### src/rtl/snell_sequencer_if.sv
// Operand and result handshake bundle between the Snell sequencer and its environment.
// The environment (master) supplies operands and consumes results; the sequencer is the slave.
interface snell_sequencer_if;
    logic       in_valid;
    logic [6:0] in_data;
    logic       in_ready;
    logic       res_valid;
    logic [3:0] res_data;
    logic       res_err;
    logic       res_ready;

    modport master (
        output in_valid, in_data, res_ready,
        input  in_ready, res_valid, res_data, res_err
    );

    modport slave (
        input  in_valid, in_data, res_ready,
        output in_ready, res_valid, res_data, res_err
    );
endinterface

### src/rtl/snell_sequencer.sv
// Control sequencer for the Snell's-law datapath: loads n2/theta1/theta2, waits out the
// datapath latency, captures n1 and holds it until the consumer takes it.
module snell_sequencer #(
    parameter int LAT = 24
) (
    input  logic             clk,
    input  logic             rst,
    input  logic             start,
    snell_sequencer_if.slave bus,
    output logic [6:0]       dp_data,
    output logic             n2_sel,
    output logic             t1_sel,
    output logic             t2_sel,
    output logic             out_sel,
    input  logic [6:0]       dp_result,
    output logic             busy
);

    localparam logic [2:0] IDLE  = 3'd0;
    localparam logic [2:0] LD_N2 = 3'd1;
    localparam logic [2:0] LD_T1 = 3'd2;
    localparam logic [2:0] LD_T2 = 3'd3;
    localparam logic [2:0] WAIT  = 3'd4;
    localparam logic [2:0] READ  = 3'd5;
    localparam logic [2:0] CAPT  = 3'd6;
    localparam logic [2:0] HOLD  = 3'd7;

    localparam logic [7:0] CNT_INIT = 8'(LAT - 1);

    logic [2:0] state;
    logic [7:0] cnt;
    logic       err;
    logic       capt_wait;
    logic       accept;

    // Only n1 (low nibble) is consumed from the datapath output.
    logic unused_dp_hi;
    assign unused_dp_hi = ^dp_result[6:4];

    assign bus.in_ready = (state == LD_N2) || (state == LD_T1) || (state == LD_T2);
    assign accept       = bus.in_valid && bus.in_ready;
    assign busy         = (state != IDLE);

    // NOTE: all state lives in this one block with non-blocking assignments, so every
    // register samples the pre-edge values regardless of statement order.
    always_ff @(posedge clk) begin
        if (rst) begin
            state         <= IDLE;
            cnt           <= '0;
            err           <= 1'b0;
            capt_wait     <= 1'b0;
            dp_data       <= '0;
            n2_sel        <= 1'b0;
            t1_sel        <= 1'b0;
            t2_sel        <= 1'b0;
            out_sel       <= 1'b0;
            bus.res_valid <= 1'b0;
            bus.res_data  <= '0;
            bus.res_err   <= 1'b0;
        end else begin
            // Strobes are single-cycle: low unless a branch below raises one.
            n2_sel  <= 1'b0;
            t1_sel  <= 1'b0;
            t2_sel  <= 1'b0;
            out_sel <= 1'b0;
            case (state)
                IDLE: if (start) begin
                    err   <= 1'b0;
                    state <= LD_N2;
                end
                LD_N2: if (accept) begin
                    dp_data <= bus.in_data;
                    n2_sel  <= 1'b1;
                    err     <= err || (bus.in_data[3:0] == 4'd0);
                    state   <= LD_T1;
                end
                LD_T1: if (accept) begin
                    dp_data <= bus.in_data;
                    t1_sel  <= 1'b1;
                    err     <= err || (bus.in_data == 7'd0) || (bus.in_data > 7'd90);
                    state   <= LD_T2;
                end
                LD_T2: if (accept) begin
                    dp_data <= bus.in_data;
                    t2_sel  <= 1'b1;
                    if (err || (bus.in_data > 7'd90)) begin
                        // Out-of-range operand: report immediately, datapath result is meaningless.
                        err           <= 1'b1;
                        bus.res_valid <= 1'b1;
                        bus.res_data  <= '0;
                        bus.res_err   <= 1'b1;
                        state         <= HOLD;
                    end else begin
                        cnt   <= CNT_INIT;
                        state <= WAIT;
                    end
                end
                WAIT: begin
                    if (cnt == 8'd0) begin
                        out_sel <= 1'b1;
                        state   <= READ;
                    end else begin
                        cnt <= cnt - 8'd1;
                    end
                end
                READ: begin
                    capt_wait <= 1'b1;
                    state     <= CAPT;
                end
                CAPT: begin
                    // First CAPT cycle lets the datapath output register load after out_sel.
                    if (capt_wait) begin
                        capt_wait <= 1'b0;
                    end else begin
                        bus.res_data  <= dp_result[3:0];
                        bus.res_err   <= 1'b0;
                        bus.res_valid <= 1'b1;
                        state         <= HOLD;
                    end
                end
                HOLD: if (bus.res_ready) begin
                    bus.res_valid <= 1'b0;
                    state         <= IDLE;
                end
                default: state <= IDLE;
            endcase
        end
    end

endmodule

### src/flat_wrapper.sv
// flat-port wrapper written by rule: the top's interface ports become plain ports
module snell_sequencer_flat 
#(
    parameter int LAT = 24
)
  (clk, rst, start, dp_data, n2_sel, t1_sel, t2_sel, out_sel, dp_result, busy, bus_in_valid, bus_in_data, bus_res_ready, bus_in_ready, bus_res_valid, bus_res_data, bus_res_err);
  snell_sequencer_if bus_i ();
  input  logic clk;
  input  logic rst;
  input  logic start;
  output logic [6:0] dp_data;
  output logic n2_sel;
  output logic t1_sel;
  output logic t2_sel;
  output logic out_sel;
  input  logic [6:0] dp_result;
  output logic busy;
  input wire logic [$bits(bus_i.in_valid)-1:0] bus_in_valid;
  input wire logic [$bits(bus_i.in_data)-1:0] bus_in_data;
  input wire logic [$bits(bus_i.res_ready)-1:0] bus_res_ready;
  output wire logic [$bits(bus_i.in_ready)-1:0] bus_in_ready;
  output wire logic [$bits(bus_i.res_valid)-1:0] bus_res_valid;
  output wire logic [$bits(bus_i.res_data)-1:0] bus_res_data;
  output wire logic [$bits(bus_i.res_err)-1:0] bus_res_err;
  assign bus_i.in_valid = bus_in_valid;
  assign bus_i.in_data = bus_in_data;
  assign bus_i.res_ready = bus_res_ready;
  assign bus_in_ready = bus_i.in_ready;
  assign bus_res_valid = bus_i.res_valid;
  assign bus_res_data = bus_i.res_data;
  assign bus_res_err = bus_i.res_err;
  snell_sequencer #(.LAT(LAT)) u_core (.clk(clk), .rst(rst), .start(start), .bus(bus_i), .dp_data(dp_data), .n2_sel(n2_sel), .t1_sel(t1_sel), .t2_sel(t2_sel), .out_sel(out_sel), .dp_result(dp_result), .busy(busy));
endmodule
### config.mk
export PLATFORM = ihp-sg13g2
export DESIGN_NAME = snell_sequencer_flat
export DESIGN_NICKNAME = d
export VERILOG_FILES = /design/src/rtl/snell_sequencer_if.sv /design/src/rtl/snell_sequencer.sv /design/src/flat_wrapper.sv
export SDC_FILE = /design/constraint.sdc
export NUM_CORES = 1
export LEC_CHECK = 0
export BUFFER_PORTS_ARGS = -buffer_cell sg13g2_buf_2
export CORE_MARGIN = 24
export CORE_UTILIZATION = 49
export DETAILED_ROUTE_END_ITERATION = 10
export PLACE_DENSITY = 0.77
export SYNTH_ARGS = -nofsm -noshare
export SYNTH_HDL_FRONTEND = slang
export SYNTH_SLANG_ARGS = --single-unit
### constraint.sdc
create_clock -name clk -period 1.08 [get_ports clk]
set_input_delay 0.054 -clock clk [delete_from_list [all_inputs] [get_ports clk]]
set_output_delay 0.054 -clock clk [all_outputs]
set_load 0.005 [all_outputs]
After elaboration in Yosys (flattened, before gate mapping)

Cells that the tools add are included.

Register bits: 30
Word-level logic and storage cells: 94

$add $sub $neg: 1
Magnitude comparators: 1
Equal/unequal tests: 17
Muxes and demuxes: 31
Bitwise logic cells: 4
Reduce and logical (&&, ||, !) cells: 28

Operators by type and width:

| cell                                                                | count |
|---|---|
| 8-bit two-way mux                                                   | 3 |
| 3-bit one-hot mux with 8 select lines                               | 1 |
| 3-bit two-way mux                                                   | 7 |
| 8-bit one-hot mux with 2 select lines                               | 1 |
| 3-bit == test (second input constant)                               | 4 |
| 4-bit two-way mux                                                   | 3 |
| 2-bit != test (second input constant)                               | 6 |
| 1-bit two-way mux                                                   | 10 |
| 8-bit logical NOT                                                   | 1 |
| 2-bit by 1-bit != test with 1-bit output (second input constant)    | 4 |
| 4-bit one-hot mux with 2 select lines                               | 1 |
| 4-bit AND reduction                                                 | 2 |
| 2-bit OR reduction                                                  | 4 |
| 8-bit by 1-bit subtractor with 8-bit output (second input constant) | 1 |
| 7-bit > comparator (second input constant)                          | 1 |
| 7-bit logical NOT                                                   | 1 |
| 7-bit AND reduction                                                 | 1 |
| 3-bit by 2-bit == test with 1-bit output (second input constant)    | 2 |
| 1-bit logical OR                                                    | 6 |
| 6-bit AND reduction                                                 | 1 |
| 2-bit nonzero test                                                  | 3 |
| 3-bit nonzero test                                                  | 2 |
| 5-bit AND reduction                                                 | 1 |
| 4-bit logical NOT                                                   | 1 |
| 11 further kinds                                                    | 15 |

Depth between registers and ports, before layout

Gate-level depths: netlist of run 1.

Depth in word-level cells: 6
Mapped depth: 8

Worst setup path before layout of run 1

Ideal clock, no wire load.

Kind: register to register
Start: register u_core.state[0]
End: register u_core.cnt[1]
Arrival time: 0.917 ns
Setup slack: 0.025 ns
Stages on the path, launching flop included: 8
Period minus slack after synthesis: 1.055 ns
Cells stage by stage: dfrbpq_1 buf_8 nor2b_2 and4_1 a22oi_1 buf_4 a21o_1 a221oi_1

Cells in the longest elaborated chain, start to end: 6
Elaborated cells on any way between the ends: 13
Those cells by class: 7 x eq/ne; 1 x mux; 5 x reduce/logical

RTL lines:

| item                                                                                                 | line                   | source |
|---|---|---|
| from (decl)                                                                                          | snell_sequencer.sv:30  | `logic [2:0] state;` |
| from (signal assigned)                                                                               | snell_sequencer.sv:48  | `state <= IDLE;` |
| from (signal assigned)                                                                               | snell_sequencer.sv:69  | `state <= LD_N2;` |
| from (signal assigned)                                                                               | snell_sequencer.sv:75  | `state <= LD_T1;` |
| 3-bit by 1-bit == test with 1-bit output or 3-bit by 2-bit == test with 1-bit output (tied branches) | snell_sequencer.sv:40  | `assign bus.in_ready = (state == LD_N2) \|\| (state == LD_T1) \|\| (state == LD_T2);` |
| 1-bit logical OR (2 in a row)                                                                        | snell_sequencer.sv:40  |  |
| 1-bit logical AND                                                                                    | snell_sequencer.sv:41  | `assign accept = bus.in_valid && bus.in_ready;` |
| 2-bit by 1-bit != test with 1-bit output (no line)                                                   | n/a                    |  |
| 4-bit AND reduction (no line)                                                                        | n/a                    |  |
| to (signal assigned)                                                                                 | snell_sequencer.sv:103 | `cnt <= cnt - 8'd1;` |
| to (decl)                                                                                            | snell_sequencer.sv:31  | `logic [7:0] cnt;` |

Several ways; a longest one is shown, not always the timed one.
A chain may end at the register's enable or synchronous reset.

Worst setup path after layout of run 1

Start: register u_core.state[0]
End: register u_core.state[0]

Cells in the longest elaborated chain, start to end: 6
Elaborated cells on any way between the ends: 20
Those cells by class: 14 x eq/ne; 1 x mux; 5 x reduce/logical

RTL lines:

| item                                                                                                 | line |
|---|---|
| 3-bit by 1-bit == test with 1-bit output or 3-bit by 2-bit == test with 1-bit output (tied branches) | snell_sequencer.sv:40, snell_sequencer.sv:66 |
| 1-bit logical OR (2 in a row)                                                                        | snell_sequencer.sv:40 |
| 1-bit logical AND                                                                                    | snell_sequencer.sv:41 |
| 2-bit by 1-bit != test with 1-bit output (no line)                                                   | n/a |
| 7-bit AND reduction (no line)                                                                        | n/a |

Several ways; a longest one is shown, not always the timed one.

==> flow_summary_export.csv, run 1 <==
group,metric,value,unit
power,power_report.internal_total,2.03,mW
finish,layout.cells.most_common,"sg13g2_buf_2",
sta,hold_viol,0,
power,p_seq_share,63.4,%
sta,worst_slew_margin_rel,91.4,%
synth,synth_compound_area_share,15.5,%
sta,drv_slew,0,
sta,setup_viol,0,
placement,detailedPlace.worstSlack,0.000622,ns
clocking,clkSinkCount,30,
setup_path,cpMostUsedCell,"sg13g2_mux2_1",
synth,syn_area,2920,um2
clocking,clockRootBuffer,"sg13g2_buf_4",
setup_path,worst_path_largest_cell_delay,0.22,ns
synth,avgSynthCellArea,15.7,um2
route,drt_first_iter_violations,89,
sta,timing.final.ws_setup,0.00894,ns
finish,num-fill-cells,274,
finish,finish.net_count,315,
power,leakage,117,nW
worst_hold_path,hp-start,"bus_in_data[0]",
sta,final_min_period_over_clock_period,99.2,%
die,dieWidth,125,um
clocking,cts_buffers,9,
route,drt_pass1_iterations,4,
synth,combinational_family_with_the_most_area_after_synthesis,"simple AND/OR/NAND/NOR gates",
die,core_area,5520,um2
clocking,tritoncts_clock_tree,"built",
synth,seq_area_frac_synth,50.4,%
die,die_footprint,15700,um2
synth,postSynthCellCount,186,
grt,grt_pass1_vias,1576,
clocking,worst_setup_hold_path_clk_slew,0.04,ns
finish,layout.core_utilization,72.1,%
finish,antennaDiodeCount,0,
route,drc,0,
clocking,cts-root-to-sink-buffers,2,
sta,pins_over_their_fanout_limit,0,
route,metal4_wirelength,162,um
finish,post-route-cell-area,3980,um2
die,start_util,52.9,%
sta,min_period,1.07,ns
route,detail_route.wirelength.metal2,3140,um
sta,worst_slew_pin_slew,0.217,ns
placement,io_buffers,34,
power,switching_power_total,0.462,mW
power,power_density,627,nW/um2
placement,placedInstanceArea,3610,um2
synth,post_synth_and_or_nand_nor_area_fraction,27.1,%
setup_path,timing_worst_setup_path_type,"flip-flop to flip-flop",
setup_path,critical_path.cell_chain,"nor2_2, mux2_1, o21ai_1, mux2_1, a21o_1",
finish,final_cell_count_no_fill,296,
finish,highest_count_cells_in_the_layout_ignoring_fill_and_taps,"sg13g2_buf_2 (44), sg13g2_tiehi (30), sg13g2_buf_1 (28), sg13g2_dfrbpq_1 (28), sg13g2_nand2_1 (24)",
synth,postSynthRegisterBits,30,
run,drv_cap,0,
grt,globalRoute.totalOverflow,0,
sta,top_achievable_clock_speed,934,MHz
finish,final_layout_size_suffix_gt1_share,23.6,%
route,detailroute.wirelength.metal3,2780,um
sta,final.hold.worst_slack,0.0191,ns
sta,rsz0062_at_grt,"yes",
route,viasPerCell,5.34,
die,placementRows,19,
setup_path,critical_path.max_fanout,5,
grt,grt_antenna_before_repair,0,
synth,multiplexer_share_of_the_synthesized_area,1.24,%
setup_path,worstSetupStartpoint,"u_core.state[0]",
grt,grt_first_pass_wirelength,9300,um
clocking,h-tree-depth,3,
placement,placed_wire_length_estimate_after_detailed_placement,4540,um
grt,grt_start_max_net_pins,9,
route,drt-total-wl,6080,um
synth,ys_types,29,
placement,dp_cells,274,
setup_path,setup.worst_path.end_class,"flip-flop",
synth,synthFlopType,"sg13g2_dfrbpq_1",
power,ir_worst_vdd,5680,uV
finish,syn_to_final_growth,36.3,%
status,run_status,"finished clean",
power,sw_share,18.5,%
placement,gp_congestion,0.494,
setup_path,timing.critical_path.required,1.19,ns
setup_path,crit-reg2reg-launch,"u_core.state[0]",
worst_hold_path,hold_path.class,"input port to flip-flop",
die,die_h,125,um
sta,final.setup_skew,0.00782,ns
setup_path,critPathLaunchType,"flip-flop",
die,io_pins,38,
route,dr_total_vias,1580,
synth,synth-xor-area-share,0,%
setup_path,cp_data_arrival_time,1.18,ns
die,tapcell.inserted,0,
route,drt-wirelength-per-cell,20.5,um
setup_path,critical-path-slowest-cell,"sg13g2_dfrbpq_2",
power,part_of_the_power_in_combinational_logic,13.6,%
grt,track_usage,5.36,%
power,clock_network_power_share,23.0,%
synth,yosys_warnings,1,
route,drt.antenna.violating_nets,0,
clocking,clk_latency,0.22,ns
-- final timing paths --
kind | slack [ns] | to | cells after the start
setup / recovery | 0.009 | u_core.state[0] | 5
hold / removal | 0.02 | u_core.dp_data[0] | 3
setup reg to reg | 0.009 | u_core.state[0] | 5
hold reg to reg | 0.29 | u_core.bus.res_valid | 2
-- per-layer routing --
layer   vias to the layer above  share of wire, %  global-route usage [%]
Metal5                        -                 0                       0
Metal4                        0               2.7                  0.0591
Metal3                       30                46                    8.97
Metal2                      683                52                    12.9
Metal1                      867                 -                       -
-- what timing repair did --
item / in CTS / in global routing
pin swaps: 0 / 6
setup endpoints to repair: 7 / 16
gates cloned: 0 / 0
setup buffers: 1 / 5
resized for setup: 3 / 19
hold buffers: 5 / 0
hold endpoints to repair: 5 / 0
-- cell families (layout without fill, tap and decap cells) --
group                  after synthesis  count (layout)
muxes                                2               2
buffers and inverters               20             101
other                                1              30
and+or+nand+nor                     88              88
DFF                                 30              30
AOI/OAI and AO/OA                   45              45
-- metrics by stage --
| step | setup TNS [ns] | power [mW] |
|---|---|---|
| global placement | -0.00106 | 1.88 |
| detailed placement | 0 | 1.89 |
| floorplan | 0 | 1.77 |
| global route | -0.0791 | 2.61 |
| finish | 0 | 2.49 |
| CTS | 0 | 2.48 |
-- power groups by stage --
stage / Combinational [mW] / Clock (mW) / Sequential (mW)
after detailed placement: 0.298 / 0 / 1.59
after global placement: 0.291 / 0 / 1.59
after floorplan: 0.184 / 0 / 1.59
after CTS: 0.311 / 0.592 / 1.58
final: 0.339 / 0.574 / 1.58
after global routing: 0.375 / 0.649 / 1.58
-- critical path, delay by kind of cell (launching register included) --
family	cells	cell delay [ns]
flip-flops	1	0.22
AO/OA/AOI/OAI	2	0.26
multiplexers	2	0.40
AND/OR/NAND/NOR	1	0.09
-- cells in the mapped netlist (2+ instances only) --
cell / instances / area [um2]
sg13g2_nand3_1: 9 / 81.6
sg13g2_nor2b_1: 4 / 36.3
sg13g2_and2_1: 6 / 54.4
sg13g2_nor3_1: 2 / 18.1
sg13g2_and3_1: 2 / 25.4
sg13g2_dfrbpq_1: 30 / 1470
sg13g2_a21oi_1: 18 / 163
sg13g2_o21ai_1: 16 / 145
sg13g2_buf_4: 2 / 29.0
sg13g2_nand2_1: 24 / 174
sg13g2_nor2_1: 15 / 109
sg13g2_nand4_1: 2 / 21.8
sg13g2_buf_1: 6 / 43.5
sg13g2_nor2b_2: 2 / 25.4
sg13g2_or2_1: 4 / 36.3
sg13g2_a221oi_1: 3 / 43.5
sg13g2_nor4_1: 12 / 131
sg13g2_a21o_1: 6 / 76.2
sg13g2_inv_1: 10 / 54.4
sg13g2_nand3b_1: 3 / 38.1
sg13g2_mux2_1: 2 / 36.3
-- layout make-up --
type                            count  area, um2  share of cell area, %
Clock buffer                        9        131                   3.28
Inverter                           10       54.4                   1.37
Timing Repair Buffer               80        755                   19.0
Sequential cell                    30       1470                   37.0
Multi-Input combinational cell    135       1340                   33.6
Clock inverter                      2       10.9                  0.274
Tie cell                           30        218                   5.47
-- registers in the layout (all words and copies together), names as in the netlist --
register and count:
u_core.cnt 8, u_core.dp_data 7, u_core.bus.res_data 4, u_core.state 3
u_core.bus.res_err 1, u_core.bus.res_valid 1, u_core.capt_wait 1, u_core.err 1
u_core.n2_sel 1, u_core.out_sel 1, u_core.t1_sel 1, u_core.t2_sel 1
Note: power is estimated with default switching activity, not from simulation.
==> inputs of run 2 (changes only) <==
--- a/config.mk
+++ b/config.mk
@@ -6,7 +6,6 @@
 export NUM_CORES = 1
 export LEC_CHECK = 0
 export BUFFER_PORTS_ARGS = -buffer_cell sg13g2_buf_2
-export CORE_MARGIN = 24
 export CORE_UTILIZATION = 49
 export DETAILED_ROUTE_END_ITERATION = 10
 export PLACE_DENSITY = 0.77
==> run 2 against run 1 <==
  * The flow now finishes with violations (setup timing)
  * Final cell count unchanged
  * Clock skew decreased by 0.0015 ns
  * Non-clock buffer count is the same
  * Sequential share of layout area hardly changed
  * Via count grew 0.13%
  * Critical endpoint is now u_core.cnt[1]
==> flow_summary_export.csv, run 2 (synthesis results as in run 1) <==
group,metric,value,unit
worst_hold_path,min_path_cells,3,
sta,drv_slew,0,
route,dr_total_vias,1582,
placement,io_buffers,34,
sta,pins_over_their_fanout_limit,0,
power,p_seq_share,63.5,%
status,failed_checks,"setup timing",
finish,layout_top_registers,"u_core.cnt x8, u_core.dp_data x7, u_core.bus.res_data x4",
sta,timing.final.ws_setup,-0.0486,ns
sta,final_min_period_over_clock_period,105,%
sta,rsz0062_at_grt,"yes",
placement,detailedPlace.worstSlack,-0.00858,ns
grt,globalRoute.totalOverflow,0,
power,leakage,133,nW
finish,final_layout_size_suffix_gt1_share,24.3,%
sta,final.hold.worst_slack,0.0237,ns
sta,final.setup_skew,0.00636,ns
finish,largest_register_ffs,8,
clocking,h-tree-depth,3,
setup_path,cp_data_arrival_time,1.20,ns
placement,gp_congestion,0.494,
route,drc,0,
finish,post-route-cell-area,3980,um2
clocking,clockRootBuffer,"sg13g2_buf_4",
sta,worst_slew_margin_rel,90.9,%
route,drt_first_iter_violations,73,
die,core_area,5810,um2
route,routed.top_layer,"Metal4",
worst_hold_path,hp-start,"bus_in_data[2]",
setup_path,timing.critical_path.required,1.15,ns
die,die_footprint,12600,um2
clocking,tritoncts_clock_tree,"built",
route,metal4_wirelength,114,um
grt,grt_first_pass_wirelength,9220,um
grt,grt_start_max_net_pins,9,
setup_path,r2r_slack,-0.05,ns
clocking,clkSinkCount,30,
setup_path,setup.worst_path.end_class,"flip-flop",
power,p_total,2.49,mW
grt,track_usage,6.75,%
placement,placed_wire_length_estimate_after_detailed_placement,4400,um
clocking,cts-root-to-sink-buffers,2,
run,drv_cap,0,
setup_path,critical-path-slowest-cell,"sg13g2_dfrbpq_2",
sta,totalNegativeSetupSlack,-0.0729,ns
power,part_of_the_power_in_combinational_logic,13.3,%
setup_path,reg2regPathDepth,6,
route,detail_route.wirelength.metal2,3370,um
sta,setup_viol,3,
route,drt.antenna.violating_nets,0,
sta,worst_slew_pin_slew,0.227,ns
setup_path,critical_path.max_fanout,4,
finish,antennaDiodeCount,0,
placement,dp_cells,277,
power,sw_share,18.5,%
route,viasPerCell,5.34,
clocking,worst_setup_hold_path_clk_slew,0.04,ns
setup_path,critical_path.cell_chain,"nor2b_2, and4_1, a22oi_1, buf_1, a21o_1, a221oi_1",
power,power_density,625,nW/um2
clocking,cts_buffers,9,
setup_path,timing_worst_setup_path_type,"flip-flop to flip-flop",
die,io_pins,38,
grt,grt_antenna_before_repair,0,
setup_path,worst_path_largest_cell_delay,0.22,ns
placement,placedInstanceArea,3650,um2
power,switching_power_total,0.460,mW
finish,finish.net_count,315,
clocking,clk_latency,0.22,ns
finish,largest-register,"u_core.cnt",
setup_path,rr_endpoint,"u_core.cnt[1]",
sta,top_achievable_clock_speed,886,MHz
die,dieWidth,112,um
setup_path,crit-reg2reg-launch,"u_core.state[0]",
finish,syn_to_final_growth,36.4,%
route,drt-wirelength-per-cell,20.2,um
worst_hold_path,holdPathEnd,"u_core.dp_data[2]",
route,detailroute.wirelength.metal3,2500,um
die,start_util,50.2,%
sta,hold_viol,0,
die,placementRows,20,
power,power_report.internal_total,2.03,mW
grt,grt_pass1_vias,1607,
finish,layout.cells.most_common,"sg13g2_buf_2",
die,die_h,112,um
finish,layout.core_utilization,68.5,%
status,run_status,"finished with violations",
power,ir_worst_vdd,5940,uV
worst_hold_path,hold_path.class,"input port to flip-flop",
setup_path,critPathLaunchType,"flip-flop",
finish,highest_count_cells_in_the_layout_ignoring_fill_and_taps,"sg13g2_buf_2 (43), sg13g2_tiehi (30), sg13g2_buf_1 (29)",
finish,final_cell_count_no_fill,296,
sta,min_period,1.13,ns
die,tapcell.inserted,0,
route,drt_pass1_iterations,4,
power,clock_network_power_share,23.2,%
route,drt-total-wl,5980,um
## run 2: timing repair
action,4_1_cts,5_1_grt
hold endpoints to repair,3,1
pin swaps,1,8
cloned,0,0
hold buffers,3,1
setup endpoints to repair,5,19
gates resized for setup,3,18
setup buffers,0,4
## run 2: worst max-delay path by stage
| stage | to | from |
|---|---|---|
| 6_report | u_core.cnt[1] | u_core.state[0] |
| 5_1_grt | u_core.cnt[6] | u_core.cnt[3] |
| 4_1_cts | u_core.cnt[3] | u_core.cnt[0] |
| 3_5_place_dp | u_core.cnt[3] | u_core.cnt[0] |
| 3_3_place_gp | u_core.cnt[5] | u_core.cnt[0] |
| 2_1_floorplan | u_core.cnt[1] | u_core.state[0] |
## run 2: area by class of cell
class | count | area (um2)
flip-flops and latches | 30 | 1480
fillers | 304 | 1830
clock inverters | 2 | 10.9
inverters | 10 | 56.2
repair buffers | 80 | 751
clock buffers | 9 | 131
tie cells | 30 | 218
multi-input cells | 135 | 1340
## run 2: power groups by stage
stage | clock network, mW | registers, mW | logic [mW]
finish | 0.577 | 1.58 | 0.331
floorplan | 0 | 1.59 | 0.184
CTS | 0.604 | 1.57 | 0.307
global placement | 0 | 1.59 | 0.292
detailed placement | 0 | 1.59 | 0.299
global route | 0.661 | 1.58 | 0.367
## run 2: per-layer routing
layer | vias to the layer above | track usage [%]
Metal5 | - | 0
Metal4 | 0 | 0
Metal3 | 29 | 10.9
Metal2 | 685 | 16.8
Metal1 | 868 | -
## run 2: critical path, delay by kind of cell, from the launching register on
family / cells / cell delay (ns)
AOI/OAI and AO/OA: 3 / 0.37
and+or+nand+nor: 2 / 0.29
buffers and inverters: 1 / 0.10
DFF: 1 / 0.22
==> inputs of run 3 (changes only) <==
--- a/config.mk
+++ b/config.mk
@@ -6,9 +6,10 @@
 export NUM_CORES = 1
 export LEC_CHECK = 0
 export BUFFER_PORTS_ARGS = -buffer_cell sg13g2_buf_2
-export CORE_UTILIZATION = 49
+export CORE_UTILIZATION = 50
+export CTS_BUF_LIST = sg13g2_buf_2
 export DETAILED_ROUTE_END_ITERATION = 10
-export PLACE_DENSITY = 0.77
+export PLACE_DENSITY = 0.78
 export SYNTH_ARGS = -nofsm -noshare
 export SYNTH_HDL_FRONTEND = slang
 export SYNTH_SLANG_ARGS = --single-unit
==> run 3 against run 2 <==
  * The flow now finishes without violations
  * Clock skew rose by 0.013 ns
  * Hold slack got worse by 0.0033 ns
  * Flip-flop and latch count stayed put
  * Critical path type is now input port to flip-flop
  * Worst setup slack improved by 0.078 ns
  * Fmax up 7.5%
  * Critical path depth increased by 2
  * Largest cell class unchanged
  * Die area down 1.4%
  * Non-clock buffer count is 3 higher
  * Via count rose by 3.6%
==> flow_summary_export.csv, run 3 (synthesis results as in run 1) <==
group,metric,value,unit
worst_hold_path,hold_path.class,"input port to flip-flop",
grt,track_usage,7.38,%
die,placementRows,19,
placement,io_buffers,34,
clocking,cts-root-to-sink-buffers,2,
setup_path,worst_path_largest_cell_delay,0.36,ns
setup_path,reg2regPathDepth,6,
route,drt-wirelength-per-cell,20.7,um
route,drc,0,
setup_path,cp_data_arrival_time,1.16,ns
sta,drv_slew,0,
die,dieWidth,111,um
run,drv_cap,0,
finish,finish.net_count,318,
grt,use_metal2,18.9,%
setup_path,cpMostUsedCell,"sg13g2_buf_2",
placement,placedInstanceArea,3610,um2
die,die_h,111,um
clocking,h-tree-depth,3,
clocking,worst_setup_hold_path_clk_slew,0.05,ns
sta,worst_slew_margin_rel,92.2,%
sta,min_period,1.05,ns
grt,globalRoute.totalOverflow,0,
clocking,clockRootBuffer,"sg13g2_buf_2",
finish,post-route-cell-area,3970,um2
sta,top_achievable_clock_speed,952,MHz
setup_path,critical-path-slowest-cell,"sg13g2_dlygate4sd3_1",
clocking,clkSinkCount,30,
sta,final.setup_skew,0.0194,ns
power,p_total,2.35,mW
worst_hold_path,min_path_cells,3,
die,core_area,5450,um2
route,drt_pass1_iterations,4,
setup_path,critical_path.cell_chain,"dlygate4sd3_1, buf_2, a21oi_1, and4_1, a22oi_1, buf_2, a21o_1, o21ai_1",
sta,hold_viol,0,
power,ir_worst_vdd,3190,uV
placement,detailedPlace.worstSlack,0.0266,ns
placement,placed_wire_length_estimate_after_detailed_placement,4500,um
route,viasPerCell,5.48,
finish,largest-register,"u_core.cnt",
setup_path,setup.worst_path.end_class,"flip-flop",
finish,antennaDiodeCount,0,
grt,metal3_track_usage_gr,11.5,%
sta,rsz0062_at_grt,"yes",
sta,final.hold.worst_slack,0.0204,ns
finish,layout.core_utilization,73.0,%
grt,grt_pass1_vias,1726,
power,leakage,111,nW
setup_path,timing.critical_path.required,1.19,ns
finish,layout_top_registers,"u_core.cnt x8, u_core.dp_data x7, u_core.bus.res_data x4",
grt,grt.metal4_usage,0,%
grt,grt_first_pass_wirelength,10000,um
grt,grt_antenna_before_repair,0,
setup_path,critPathLaunchType,"input port",
route,drt_first_iter_violations,104,
grt,grt_start_max_net_pins,9,
finish,highest_count_cells_in_the_layout_ignoring_fill_and_taps,"sg13g2_buf_2 (54), sg13g2_tiehi (30), sg13g2_dfrbpq_1 (29)",
route,drt-total-wl,6180,um
sta,timing.final.ws_setup,0.0296,ns
setup_path,timing_worst_setup_path_type,"input port to flip-flop",
finish,largest_register_ffs,8,
setup_path,worstPathBufferInverterCount,3,
finish,final_layout_size_suffix_gt1_share,23.1,%
setup_path,critical_path.max_fanout,4,
sta,worst_slew_pin_slew,0.195,ns
finish,layout.cells.most_common,"sg13g2_buf_2",
placement,gp_congestion,0.511,
sta,setup_viol,0,
die,die_footprint,12400,um2
setup_path,critical_path.top_delay_family,"buffers and inverters",
sta,final_min_period_over_clock_period,97.3,%
finish,syn_to_final_growth,36.2,%
grt,grt-busiest-layer,"Metal2",
power,power_density,591,nW/um2
route,dr_total_vias,1639,
route,drt.antenna.violating_nets,0,
die,start_util,53.6,%
setup_path,worstSetupPathDepth,8,
die,io_pins,38,
status,run_status,"finished clean",
clocking,cts_buffers,9,
die,tapcell.inserted,0,
clocking,clk_latency,0.24,ns
sta,pins_over_their_fanout_limit,0,
clocking,tritoncts_clock_tree,"built",
[run 3: changes by cell type in the layout (fill, tap and decap cells not counted), moves of 2 or more]
cell,delta
sg13g2_buf_2,+11
sg13g2_buf_4,-9
sg13g2_dfrbpq_2,-2
sg13g2_dlygate4sd3_1,+6
sg13g2_dfrbpq_1,+2
sg13g2_buf_1,-4
[run 3: layout make-up]
class | count | area [um2]
tie cells | 30 | 218
fillers | 273 | 1470
repair buffers | 83 | 815
inverters | 10 | 56.2
multi-input cells | 135 | 1320
clock inverters | 2 | 10.9
flip-flops and latches | 30 | 1470
clock buffers | 9 | 81.6
[run 3: routing by layer]
metal / routed length, um / vias up / part of all wire [%]
Metal1: - / 866 / -
Metal2: 3190 / 713 / 52
Metal3: 2650 / 58 / 43
Metal4: 328 / 2 / 5.3
Metal5: 10 / - / 0.16
[run 3: through the flow]
stage | std cells | setup TNS [ns]
after floorplan | 215 | 0
after global placement | 272 | 0
after detailed placement | 272 | 0
after CTS | 291 | 0
after global routing | 299 | -0.104
final | 299 | 0
[run 3: worst paths after layout]
check / start / endpoint / slack [ns]
worst min-delay path: bus_in_data[2] / u_core.dp_data[2] / 0.02
worst max-delay path: bus_in_data[5] / u_core.cnt[4] / 0.03
worst min register to register: u_core.bus.res_data[0] / u_core.bus.res_data[0] / 0.29
worst max register to register: u_core.state[2] / u_core.state[0] / 0.04
[run 3: power by group]
part	total, mW	internal [mW]	switching (mW)
sequential	1.57	1.55	0.0179
clock	0.435	0.169	0.267
combinational	0.343	0.165	0.178
[run 3: worst reg2reg max path: cells and delay by family (launching register included)]
family,cells,stage delay [ns]
buf+inv,2,0.24
flops,1,0.23
compound gates,2,0.18
mux,1,0.18
simple gates,1,0.11
[run 3: repair_timing]
| item | in CTS | in global routing |
|---|---|---|
| pin swaps | 0 | 7 |
| gates resized for setup | 1 | 15 |
| setup endpoints to repair | 3 | 15 |
| hold endpoints to repair | 8 | 2 |
| setup buffers | 0 | 6 |
| hold buffers | 8 | 2 |
